[src/rtl/universal_ff_bank.sv]
// universal_ff_bank -- a bank of WIDTH flip-flops that behave as SR, JK, D or
// T flip-flops, selected per cycle by 'mode'. It also tracks SR S=R=1 misuse.
//
// Parameters
//   WIDTH        number of flip-flop bits (1..32)
//   SR11_POLICY  SR-mode S=R=1 result: 0 hold, 1 set-dominant, 2 reset-dominant
//   PRESET_VAL   value loaded into q by 'preset'
//
// Ports
//   clk          rising-edge clock for all state
//   clr          synchronous active-high reset (highest priority)
//   preset       synchronous load of PRESET_VAL (second priority)
//   en           update enable for the mode operation; 0 holds every bit
//   mode         00 SR, 01 JK, 10 D, 11 T
//   a            S / J / D / T input, one bit per flip-flop
//   b            R / K input, one bit per flip-flop (ignored in D and T)
//   q, qbar      registered state and its registered complement
//   chg          high for one cycle after any q bit changed
//   illegal      sticky flag, set by an SR-mode S=R=1 cycle, cleared by clr
//   illegal_cnt  saturating count of SR-mode S=R=1 cycles, cleared by clr

`timescale 1ns/1ps

module universal_ff_bank #(
  parameter int              WIDTH       = 8,
  parameter int              SR11_POLICY = 0,
  parameter logic [WIDTH-1:0] PRESET_VAL = {WIDTH{1'b1}}
) (
  input  logic             clk,
  input  logic             clr,
  input  logic             preset,
  input  logic             en,
  input  logic [1:0]       mode,
  input  logic [WIDTH-1:0] a,
  input  logic [WIDTH-1:0] b,
  output logic [WIDTH-1:0] q,
  output logic [WIDTH-1:0] qbar,
  output logic             chg,
  output logic             illegal,
  output logic [7:0]       illegal_cnt
);

  typedef enum logic [1:0] {
    MODE_SR = 2'b00,
    MODE_JK = 2'b01,
    MODE_D  = 2'b10,
    MODE_T  = 2'b11
  } mode_e;

  logic [WIDTH-1:0] sr_set;    // S=1, R=0
  logic [WIDTH-1:0] sr_rst;    // S=0, R=1
  logic [WIDTH-1:0] sr_both;   // S=1, R=1
  logic [WIDTH-1:0] sr_next;
  logic [WIDTH-1:0] jk_next;
  logic [WIDTH-1:0] next_q;
  logic             sr11_event;

  assign sr_set  = a & ~b;
  assign sr_rst  = ~a & b;
  assign sr_both = a & b;

  // S=R=1 bits resolve to a defined value under every policy, so q never
  // picks up an X from an ambiguous SR pattern.
  always_comb begin
    // NOTE: every always_comb output gets a default first so no path leaves it
    // unassigned, which would infer a latch.
    sr_next = (q | sr_set) & ~sr_rst;
    if (SR11_POLICY == 1) begin
      sr_next = sr_next | sr_both;
    end else if (SR11_POLICY == 2) begin
      sr_next = sr_next & ~sr_both;
    end
  end

  // JK: 00 hold, 10 set, 01 clear, 11 toggle.
  assign jk_next = (a & ~q) | (~b & q);

  // Whole-bank next state with the full priority chain folded in, so chg can be
  // a plain compare of next_q against q (clr and preset included).
  always_comb begin
    next_q = q;
    if (clr) begin
      next_q = '0;
    end else if (preset) begin
      next_q = PRESET_VAL;
    end else if (en) begin
      unique case (mode_e'(mode))
        MODE_SR: next_q = sr_next;
        MODE_JK: next_q = jk_next;
        MODE_D:  next_q = a;
        MODE_T:  next_q = q ^ a;
      endcase
    end
  end

  // One event per cycle, however many bits have S=R=1.
  assign sr11_event = !clr && !preset && en && (mode_e'(mode) == MODE_SR) && (|sr_both);

  always_ff @(posedge clk) begin
    // NOTE: sequential state uses non-blocking assignments so every register
    // samples the pre-edge values regardless of statement order.
    q    <= next_q;
    qbar <= ~next_q;
    chg  <= (next_q != q);
    if (clr) begin
      illegal     <= 1'b0;
      illegal_cnt <= 8'd0;
    end else if (sr11_event) begin
      illegal <= 1'b1;
      if (illegal_cnt != 8'hFF) begin
        illegal_cnt <= illegal_cnt + 8'd1;
      end
    end
  end

endmodule

[config.mk]
export PLATFORM = ihp-sg13g2
export DESIGN_NAME = universal_ff_bank
export DESIGN_NICKNAME = d
export VERILOG_FILES = /design/src/rtl/universal_ff_bank.sv
export SDC_FILE = /design/constraint.sdc
export NUM_CORES = 1
export LEC_CHECK = 0
export BUFFER_PORTS_ARGS = -buffer_cell sg13g2_buf_2
export CAP_MARGIN = 5
export CORE_MARGIN = 20
export CORE_UTILIZATION = 35
export CTS_BUF_LIST = sg13g2_buf_4 sg13g2_buf_8 sg13g2_buf_16
export CTS_CLUSTER_SIZE = 8
export DETAILED_ROUTE_END_ITERATION = 8
export PLACE_DENSITY_LB_ADDON = 0.05
export SYNTH_ARGS = -nofsm -noshare
export SYNTH_HDL_FRONTEND = slang
export SYNTH_SLANG_ARGS = --single-unit
[constraint.sdc]
create_clock -name clk -period 1.72 [get_ports clk]
set_input_delay 0.344 -clock clk [delete_from_list [all_inputs] [get_ports clk]]
set_output_delay 0.344 -clock clk [all_outputs]
set_load 0.05 [all_outputs]
==> results by group, run 1 <==
Status
  – Outcome: finished clean

Yosys
  – Mux cell area share after synthesis: 0.00536
  – Compound-gate portion of the synthesized area: 0.216
  – Main synth FF type: dfrbpq_1
  – Largest family of logic cells by synthesized area: simple AND/OR/NAND/NOR gates
  – Mapped Area: 3390 µm²
  – Synth Instances: 259
  – Simple-gate portion of the synthesized area: 0.324
  – Post-synthesis sequential area ratio: 0.376
  – Distinct cells, synth: 28
  – Yosys Warn Count: 1
  – Xor-xnor portion of the synthesized cell area: 0.0172
  – Synthesis-stage register bit count: 26
  – Syn_area_per_cell: 13.1 µm²

Routing
  – DR vias/cell: 5.65
  – Top sig layer: Metal4
  – Via count: 1960
  – Metal3 wire len: 3.71 mm
  – Routed wl Metal4: 66 µm
  – Metal2 wire length: 4.40 mm
  – Wire per inst: 23.6 µm
  – Drt pass-1 iters: 4
  – Initial DRC Count: 98
  – DRT antenna net count: 0
  – Routed WL: 8.17 mm
  – # DRC: 0

Critical path
  – Worst EP arrival: 1.33 ns
  – R2R depth: 6
  – CP Class: in2reg
  – Worst-path cell chain: buf_2 -> nor2b_2 -> and2_1 -> nand4_1 -> nor3_2 -> xnor2_1 -> nor2_1
  – Worst path required time: 1.81 ns
  – Max stage delay on crit path: 0.28 ns
  – Crit-path slowest cell: nand4_1
  – Crit path launch type: input pin
  – Crit end category: flop
  – CP max FO: 8

Clocking
  – Clk sink count: 26
  – Max clock buf depth: 2
  – CTS tree: built
  – CTS Buf Count: 5
  – H-tree Lvls: 2
  – Post-CTS Hold Buffers: 0
  – Skew-Pair Late Insertion Delay: 0.20 ns
  – Root buffer cell: buf_4
  – Setup Fix Bufs, Post-CTS: 0
  – Worst-path clk slew: 0.05 ns
  – PostCTS Resize Cnt: 0

Finish
  – Diode count: 0
  – Final core utilization: 0.447
  – Share of cells above drive strength 1: 0.164
  – Nets: 369
  – Area Growth Syn to Fin: 22.3%

STA
  – Worst-Margin Slew: 0.303 ns
  – RSZ-0062 raised after global routing: no
  – Minimum clock period: 1.24 ns
  – Max-fanout violation count: 0
  – Final hold viol count: 0
  – Fmax: 806 MHz
  – Final setup TNS: 0 ns
  – Slew Limit Headroom: 0.879
  – Pins Over Slew Limit: 0
  – Clock skew: 0.00687 ns
  – Setup Viol. Count Final: 0
  – Final hold slack: 0.299 ns
  – Final worst path period share: 0.721
  – Worst Slack Setup Final: 0.480 ns

Placed design
  – HPWL after DPL: 6.48 mm
  – I/O Buffers: 47
  – GPL Wtd Cong: 0.517
  – Pre-CTS setup slack: 0.246 ns

Global routing
  – Grt ovf: 0
  – GRT Util Overall: 0.0581
  – Initial antenna violation count: 0
  – Pin count of the biggest net entering global routing: 9
  – First-pass GRT wire length: 12.8 mm
  – Vias in the first global route: 2033

Die
  – Site Rows: 25
  – Die span in x: 138 µm
  – CORE AREA: 9250 µm²
  – # Taps: 0
  – Die height: 138 µm
  – Die Footprint: 19100 µm²
  – Starting Density: 0.366
  – Ports: 48

Power
  – Power Density: 337 nW/µm²
  – Peak VDD IR: 3.89 mV
  – Static Leak: 329 nW
  – Overall Power: 1.39 mW

Min path
  – Worst hold path type: reg2reg
  – WHS Path Cells: 2

Flow run
  – MaxCap Viol Count: 0
## cells by family (layout without fill, tap and decap cells)
logic type      Yosys count  after routing
other cells               1             26
mux                       1              1
compound gates           74             74
buf+inv                  32             95
simple gates            121            121
xor+xnor                  4              4
flops                    26             26
## worst max-delay path: cells and delay by family
kind | cells | cell delay [ns]
AND/OR/NAND/NOR | 5 | 0.76
XOR/XNOR | 1 | 0.13
buffers and inverters | 1 | 0.09
## final cells by class
class                           instances  area, µm²
Timing Repair Buffer                   69        588
Clock inverter                          2       10.9
Sequential cell                        26       1270
Clock buffer                            5       72.6
Inverter                               19        103
Tie cell                               26        189
Fill cell                             615       5110
Multi-Input combinational cell        200       1900
## path summary, 6_finish.rpt
| check | start | to | slack [ns] |
|---|---|---|---|
| max | en | illegal_cnt[3] | 0.48 |
| min | illegal | illegal | 0.30 |
| max reg2reg | illegal_cnt[1] | illegal_cnt[3] | 0.59 |
| min reg2reg | illegal | illegal | 0.30 |
## cells in the final DEF (no fill, tap or decap), drive strengths merged
cell    instances
xnor2           4
nand3           6
a221oi          1
nand4          11
inv            21
mux2            1
nor2           25
dfrbpq         26
a21oi          11
and2            6
buf            74
o21ai          40
and4            2
nand3b          7
nand2b         18
tiehi          26
nand2          26
a22oi          14
nor3            6
nor2b           6
a21o            8
nor4            5
or2             3
## state kept, by name (all words and copies together), names as in the netlist
| signal | cells |
|---|---|
| q | 8 |
| illegal_cnt | 8 |
| chg | 1 |
| illegal | 1 |
| qbar | 8 |
## stage by stage
| step | instances | area, µm² |
|---|---|---|
| global route | 347 | 4140 |
| finish | 347 | 4140 |
| CTS | 347 | 4140 |
| detailed placement | 340 | 4060 |
| floorplan | 284 | 3570 |
| global placement | 340 | 4060 |
## metal layers
| layer | GRT usage | vias up |
|---|---|---|
| Metal5 | 0 | - |
| Metal3 | 0.0946 | 20 |
| Metal1 | - | 1066 |
| Metal4 | 0 | 0 |
| Metal2 | 0.143 | 874 |
## report_power, final
group	switching (mW)	internal, mW
clock network	0.148	0.112
registers	0.0138	0.837
logic	0.186	0.0979
## synthesized netlist by cell type (all sizes together), types with 2 or more instances
library cell	number	area, µm²
xnor2	4	58.1
inv	19	103
and4	2	29.0
a21o	8	102
nand3	6	54.4
nor2b	6	58.1
a21oi	11	99.8
a22oi	14	152
nand4	11	120
nand2b	18	163
nand2	26	189
or2	3	27.2
and2	6	54.4
nor3	6	61.7
dfrbpq	26	1270
nand3b	7	88.9
nor4	5	65.3
o21ai	40	363
buf	13	98.0
nor2	25	185
(Power assumes the default switching activity.)
==> inputs of run 2 (changes only) <==
Clock period 1.72 ns to 1.2 ns, I/O delays scaled along.
==> results by group, run 2 (same netlist as run 1, synthesis figures left out) <==
Die
  – Die span in x: 138 µm (unchanged)
  – Ports: 48 (unchanged)
  – CORE AREA: 9250 µm² (unchanged)
  – Starting Density: 0.366 (unchanged)
  – Die height: 138 µm (unchanged)
  – Die Footprint: 19100 µm² (unchanged)
  – # Taps: 0 (unchanged)
  – Site Rows: 25 (unchanged)

Clocking
  – Max clock buf depth: 2 (unchanged)
  – Skew-Pair Late Insertion Delay: 0.20 ns (about the same)
  – Root buffer cell: buf_4
  – Worst-path clk slew: 0.05 ns (about the same)
  – Setup Fix Bufs, Post-CTS: 0 (unchanged)
  – CTS tree: built
  – Clk sink count: 26 (unchanged)
  – Post-CTS Hold Buffers: 0 (unchanged)
  – PostCTS Resize Cnt: 0 (unchanged)
  – CTS Buf Count: 5 (unchanged)
  – H-tree Lvls: 2 (unchanged)

Critical path
  – CP Class: reg2reg
  – Reg-to-Reg End: illegal_cnt[2]
  – Reg-to-Reg Start: illegal_cnt[1]
  – Worst path required time: 1.29 ns (-0.52 ns)
  – R2R depth: 6 (unchanged)
  – Crit end category: flop
  – Worst EP arrival: 1.19 ns (-0.14 ns)
  – CP max FO: 5 (-3)
  – Crit path launch type: flop
  – R2R Setup Slk: 0.1 ns (-0.49 ns)

Finish
  – Most common cell after layout, fill and taps aside: buf_2
  – Most frequent cells in the layout: buf_2 (57), buf_1 (41), o21ai_1 (40)
  – Nets: 398 (+7.9%)
  – Largest regs: illegal_cnt (8), q (8), qbar (8)
  – Area Growth Syn to Fin: 29.0%
  – Final core utilization: 0.472 (+0.0245)
  – Share of cells above drive strength 1: 0.176 (+0.0113)
  – Diode count: 0 (unchanged)

Min path
  – Worst hold path type: reg2reg
  – Worst Hold Launch: illegal
  – WHS Path Cells: 2 (unchanged)
  – Worst Hold Path EP: illegal

STA
  – Pins Over Slew Limit: 0 (unchanged)
  – Setup Viol. Count Final: 0 (unchanged)
  – Final worst path period share: 0.920
  – Minimum clock period: 1.10 ns
  – Fmax: 906 MHz
  – Worst-Margin Slew: 0.292 ns (-0.0107 ns)
  – Final hold viol count: 0 (unchanged)
  – Final hold slack: 0.294 ns (-0.00510 ns)
  – Max-fanout violation count: 0 (unchanged)
  – RSZ-0062 raised after global routing: no
  – Worst Slack Setup Final: 0.0963 ns (-0.383 ns)
  – Slew Limit Headroom: 0.884 (+0.00426)
  – Clock skew: 0.00298 ns (-0.00389 ns)

Placed design
  – GPL Wtd Cong: 0.516 (-0.27%)
  – HPWL after DPL: 6.85 mm (+5.6%)
  – Pre-CTS setup slack: -0.0507 ns (-0.297 ns)
  – I/O Buffers: 47 (unchanged)

Power
  – Peak VDD IR: 6.44 mV (+65%)
  – Overall Power: 2.01 mW (+44%)
  – Static Leak: 316 nW (-3.9%)
  – Power Density: 461 nW/µm² (+37%)

Global routing
  – Vias in the first global route: 2159 (+6.2%)
  – First-pass GRT wire length: 13.3 mm (+4.6%)
  – Initial antenna violation count: 0 (unchanged)
  – Grt ovf: 0 (unchanged)
  – Pin count of the biggest net entering global routing: 9 (unchanged)
  – GRT Util Overall: 0.0602 (+0.00214)

Status
  – Outcome: finished clean

Routing
  – # DRC: 0 (unchanged)
  – Via count: 2113 (+7.8%)
  – Routed WL: 8.41 mm (+2.9%)
  – Initial DRC Count: 126 (+29%)
  – DR vias/cell: 5.62 (-0.51%)
  – DRT antenna net count: 0 (unchanged)
  – Drt pass-1 iters: 4 (unchanged)
  – Wire per inst: 22.4 µm (-5.0%)

Flow run
  – MaxCap Viol Count: 0 (unchanged)
run 2: cell types whose count changed in the layout (fill, tap and decap cells not counted), sizes merged:
cell	before	now
buf	74	103
run 2: how the worst max path moves through the flow:
stage	slack, ns	end	cells past startpoint	start
finish	0.1	illegal_cnt[2]	6	illegal_cnt[1]
global route	0.009	illegal_cnt[4]	6	illegal_cnt[1]
CTS	0.1	illegal_cnt[2]	6	illegal_cnt[1]
detailed placement	-0.05	chg	8	mode[1]
global placement	-0.07	chg	8	mode[1]
floorplan	0.07	illegal_cnt[2]	6	illegal_cnt[1]
run 2: cell type report:
cell class,instances,area [µm²]
Sequential cell,26,1270
Inverter,19,103
Timing Repair Buffer,98,815
Clock buffer,5,72.6
Tie cell,26,189
Fill cell,609,4890
Clock inverter,2,10.9
Multi-Input combinational cell,200,1900
run 2: power by group:
group	switching, mW	internal [mW]
Sequential	0.0254	1.20
Combinational	0.270	0.157
Clock	0.199	0.160
Total	0.494	1.52
run 2: per-layer routing:
layer	GRT usage	wire length [µm]	up-vias
Metal5	0	0	-
Metal4	0	169	0
Metal3	0.102	4010	40
Metal2	0.144	4230	945
Metal1	-	-	1128
run 2: critical path: stages, from the launching register on:
cell and delay (ns):
dfrbpq_1 0.22, and4_1 0.12, nand4_1 0.06, nand4_1 0.28, nor2_1 0.14, nor3_1 0.06
a21o_1 0.11
run 2: through the flow:
stage / instance area (µm²) / setup TNS (ns) / std cells
2_1_floorplan: 3570 / 0 / 284
3_3_place_gp: 4280 / -0.0877 / 369
3_5_place_dp: 4280 / -0.178 / 369
4_1_cts: 4370 / 0 / 376
5_1_grt: 4370 / 0 / 376
6_report: 4370 / 0 / 376
==> inputs of run 3 (changes only) <==
Settings changed: PLACE_DENSITY_LB_ADDON 0.05 to 0.08.
==> results by group, run 3 (same netlist as run 1, synthesis figures left out) <==
Critical path
  – CP Class: reg2reg
  – Critical Path Start: illegal_cnt[1]
  – Reg-to-Reg Start: illegal_cnt[1]
  – Crit path launch type: flop
  – Crit-path slowest cell: nand4_1
  – Worst path required time: 1.29 ns (about the same)
  – Worst EP arrival: 1.22 ns (+0.03 ns)
  – Max stage delay on crit path: 0.31 ns (+0.03 ns)
  – R2R Setup Slk: 0.07 ns (-0.02 ns)
  – CP most frequent cell: nand4_1
  – Worst-path cell chain: and4_1 -> nand4_1 -> nand4_1 -> nor2_1 -> nor3_1 -> a21o_1
  – CP max FO: 5 (unchanged)
  – Crit end category: flop

Global routing
  – First-pass GRT wire length: 13.3 mm (-0.49%)
  – Grt ovf: 0 (unchanged)
  – Vias in the first global route: 2145 (-0.65%)
  – Initial antenna violation count: 0 (unchanged)
  – Pin count of the biggest net entering global routing: 9 (unchanged)
  – GRT Util Overall: 0.0612 (+0.000991)

Clocking
  – Root buffer cell: buf_4
  – H-tree Lvls: 2 (unchanged)
  – Clk sink count: 26 (unchanged)
  – Skew-Pair Late Insertion Delay: 0.20 ns (about the same)
  – CTS Buf Count: 5 (unchanged)
  – Post-CTS Hold Buffers: 0 (unchanged)
  – Worst-path clk slew: 0.06 ns (about the same)
  – Max clock buf depth: 2 (unchanged)
  – CTS tree: built

Routing
  – DRT antenna net count: 0 (unchanged)
  – Metal2 wire length: 4.59 mm (+8.3%)
  – Via count: 2091 (-1.0%)
  – # DRC: 0 (unchanged)
  – Routed wl Metal4: 110 µm (-35%)
  – Routed WL: 8.60 mm (+2.3%)
  – DR vias/cell: 5.56 (-1.0%)
  – Wire per inst: 22.9 µm (+2.3%)
  – Drt pass-1 iters: 4 (unchanged)
  – Initial DRC Count: 103 (-18%)
  – Metal3 wire len: 3.90 mm (-2.6%)

STA
  – Slew Limit Headroom: 0.869 (-0.0149)
  – Max-fanout violation count: 0 (unchanged)
  – Final hold viol count: 0 (unchanged)
  – Worst-Margin Slew: 0.329 ns (+0.0374 ns)
  – RSZ-0062 raised after global routing: no
  – Final worst path period share: 0.938 (+0.0184)
  – Worst Slack Setup Final: 0.0742 ns (-0.0220 ns)
  – Fmax: 888 MHz (-2.0%)
  – Minimum clock period: 1.13 ns (+0.0220 ns)
  – Final hold slack: 0.300 ns (+0.00596 ns)
  – Clock skew: 0.00897 ns (+0.00599 ns)
  – Pins Over Slew Limit: 0 (unchanged)
  – Setup Viol. Count Final: 0 (unchanged)
  – Final setup TNS: 0 ns (unchanged)

Die
  – Die height: 138 µm (unchanged)
  – # Taps: 0 (unchanged)
  – Die span in x: 138 µm (unchanged)
  – Starting Density: 0.366 (unchanged)
  – Die Footprint: 19100 µm² (unchanged)
  – Site Rows: 25 (unchanged)
  – CORE AREA: 9250 µm² (unchanged)
  – Ports: 48 (unchanged)

Power
  – Overall Power: 2.03 mW (+0.88%)
  – NetSw: 0.506 mW (+2.4%)
  – Sw Share: 0.249 (+0.00370)
  – Power Density: 460 nW/µm² (about the same)
  – Register share of total power: 0.605 (-0.005)
  – Int Pwr: 1.52 mW (+0.39%)
  – Clk pwr share: 0.182 (+0.004)
  – Static Leak: 316 nW (-0.16%)
  – Peak VDD IR: 6.22 mV (-3.4%)
  – Comb power frac: 0.213 (about the same)

Flow run
  – MaxCap Viol Count: 0 (unchanged)

Placed design
  – HPWL after DPL: 7.02 mm (+2.6%)
  – DP Area: 4310 µm² (+0.59%)
  – I/O Buffers: 47 (unchanged)
  – Pre-CTS setup slack: -0.0624 ns (-0.0117 ns)
  – GPL Wtd Cong: 0.501 (-2.8%)
  – Placed cell count: 369 (unchanged)

Finish
  – Final core utilization: 0.476 (+0.00431)
  – Area Growth Syn to Fin: 30.2%
  – Most common cell after layout, fill and taps aside: buf_2
  – Multi-input logic area: 1910 µm² (+0.57%)
  – Register area: 1280 µm² (+0.28%)
  – Filler cell count: 595 (-2.3%)
  – Final Non-Filler Cells: 376 (unchanged)
  – Largest regs: illegal_cnt (8), q (8), qbar (8)
  – Diode count: 0 (unchanged)
  – Most frequent cells in the layout: buf_2 (54), buf_1 (41), o21ai_1 (40)
  – Design Area, Final: 4410 µm² (+0.91%)
  – Share of cells above drive strength 1: 0.184 (+0.00798)
  – Nets: 398 (unchanged)

Min path
  – Worst Hold Launch: illegal
  – Worst hold path type: reg2reg

Status
  – Outcome: finished clean
## run 3: final cells by class
type	count	share of cell area
clock buffer	5	0.0165
tie	26	0.0428
clock inverter	2	0.00247
timing repair buffer	98	0.191
multi-input combinational	200	0.434
inverter	19	0.0235
sequential	26	0.290
## run 3: final timing paths
kind	cells past startpoint	endpoint
max	6	illegal_cnt[2]
min	2	illegal
max reg2reg	6	illegal_cnt[2]
min reg2reg	2	illegal
## run 3: metal layers
metal | track usage | vias up | share of wire
Metal3 | 0.100 | 24 | 0.45
Metal4 | 0 | 0 | 0.013
Metal1 | - | 1135 | -
Metal2 | 0.150 | 932 | 0.53
Metal5 | 0 | - | 0
## run 3: critical path: cells and delay by family (launching register included)
kind / cells / cell delay (ns)
AND/OR/NAND/NOR: 5 / 0.70
flip-flops: 1 / 0.22
AO/OA/AOI/OAI: 1 / 0.11
## run 3: what timing repair did
| action | 4_1_cts | 5_1_grt |
|---|---|---|
| setup endpoints to repair | 0 | 1 |
| setup buffers | 0 | 0 |
| endpoints found under the hold margin | 0 | 0 |
| gates resized for setup | 0 | 3 |
## run 3: power by group through the flow
stage                     Combinational, mW  Sequential, mW  Clock [mW]
after global routing                  0.473            1.23       0.415
final                                 0.433            1.23       0.369
after CTS                             0.431            1.23       0.389
after floorplan                       0.182            1.32           0
after global placement                0.429            1.24           0
after detailed placement              0.430            1.24           0
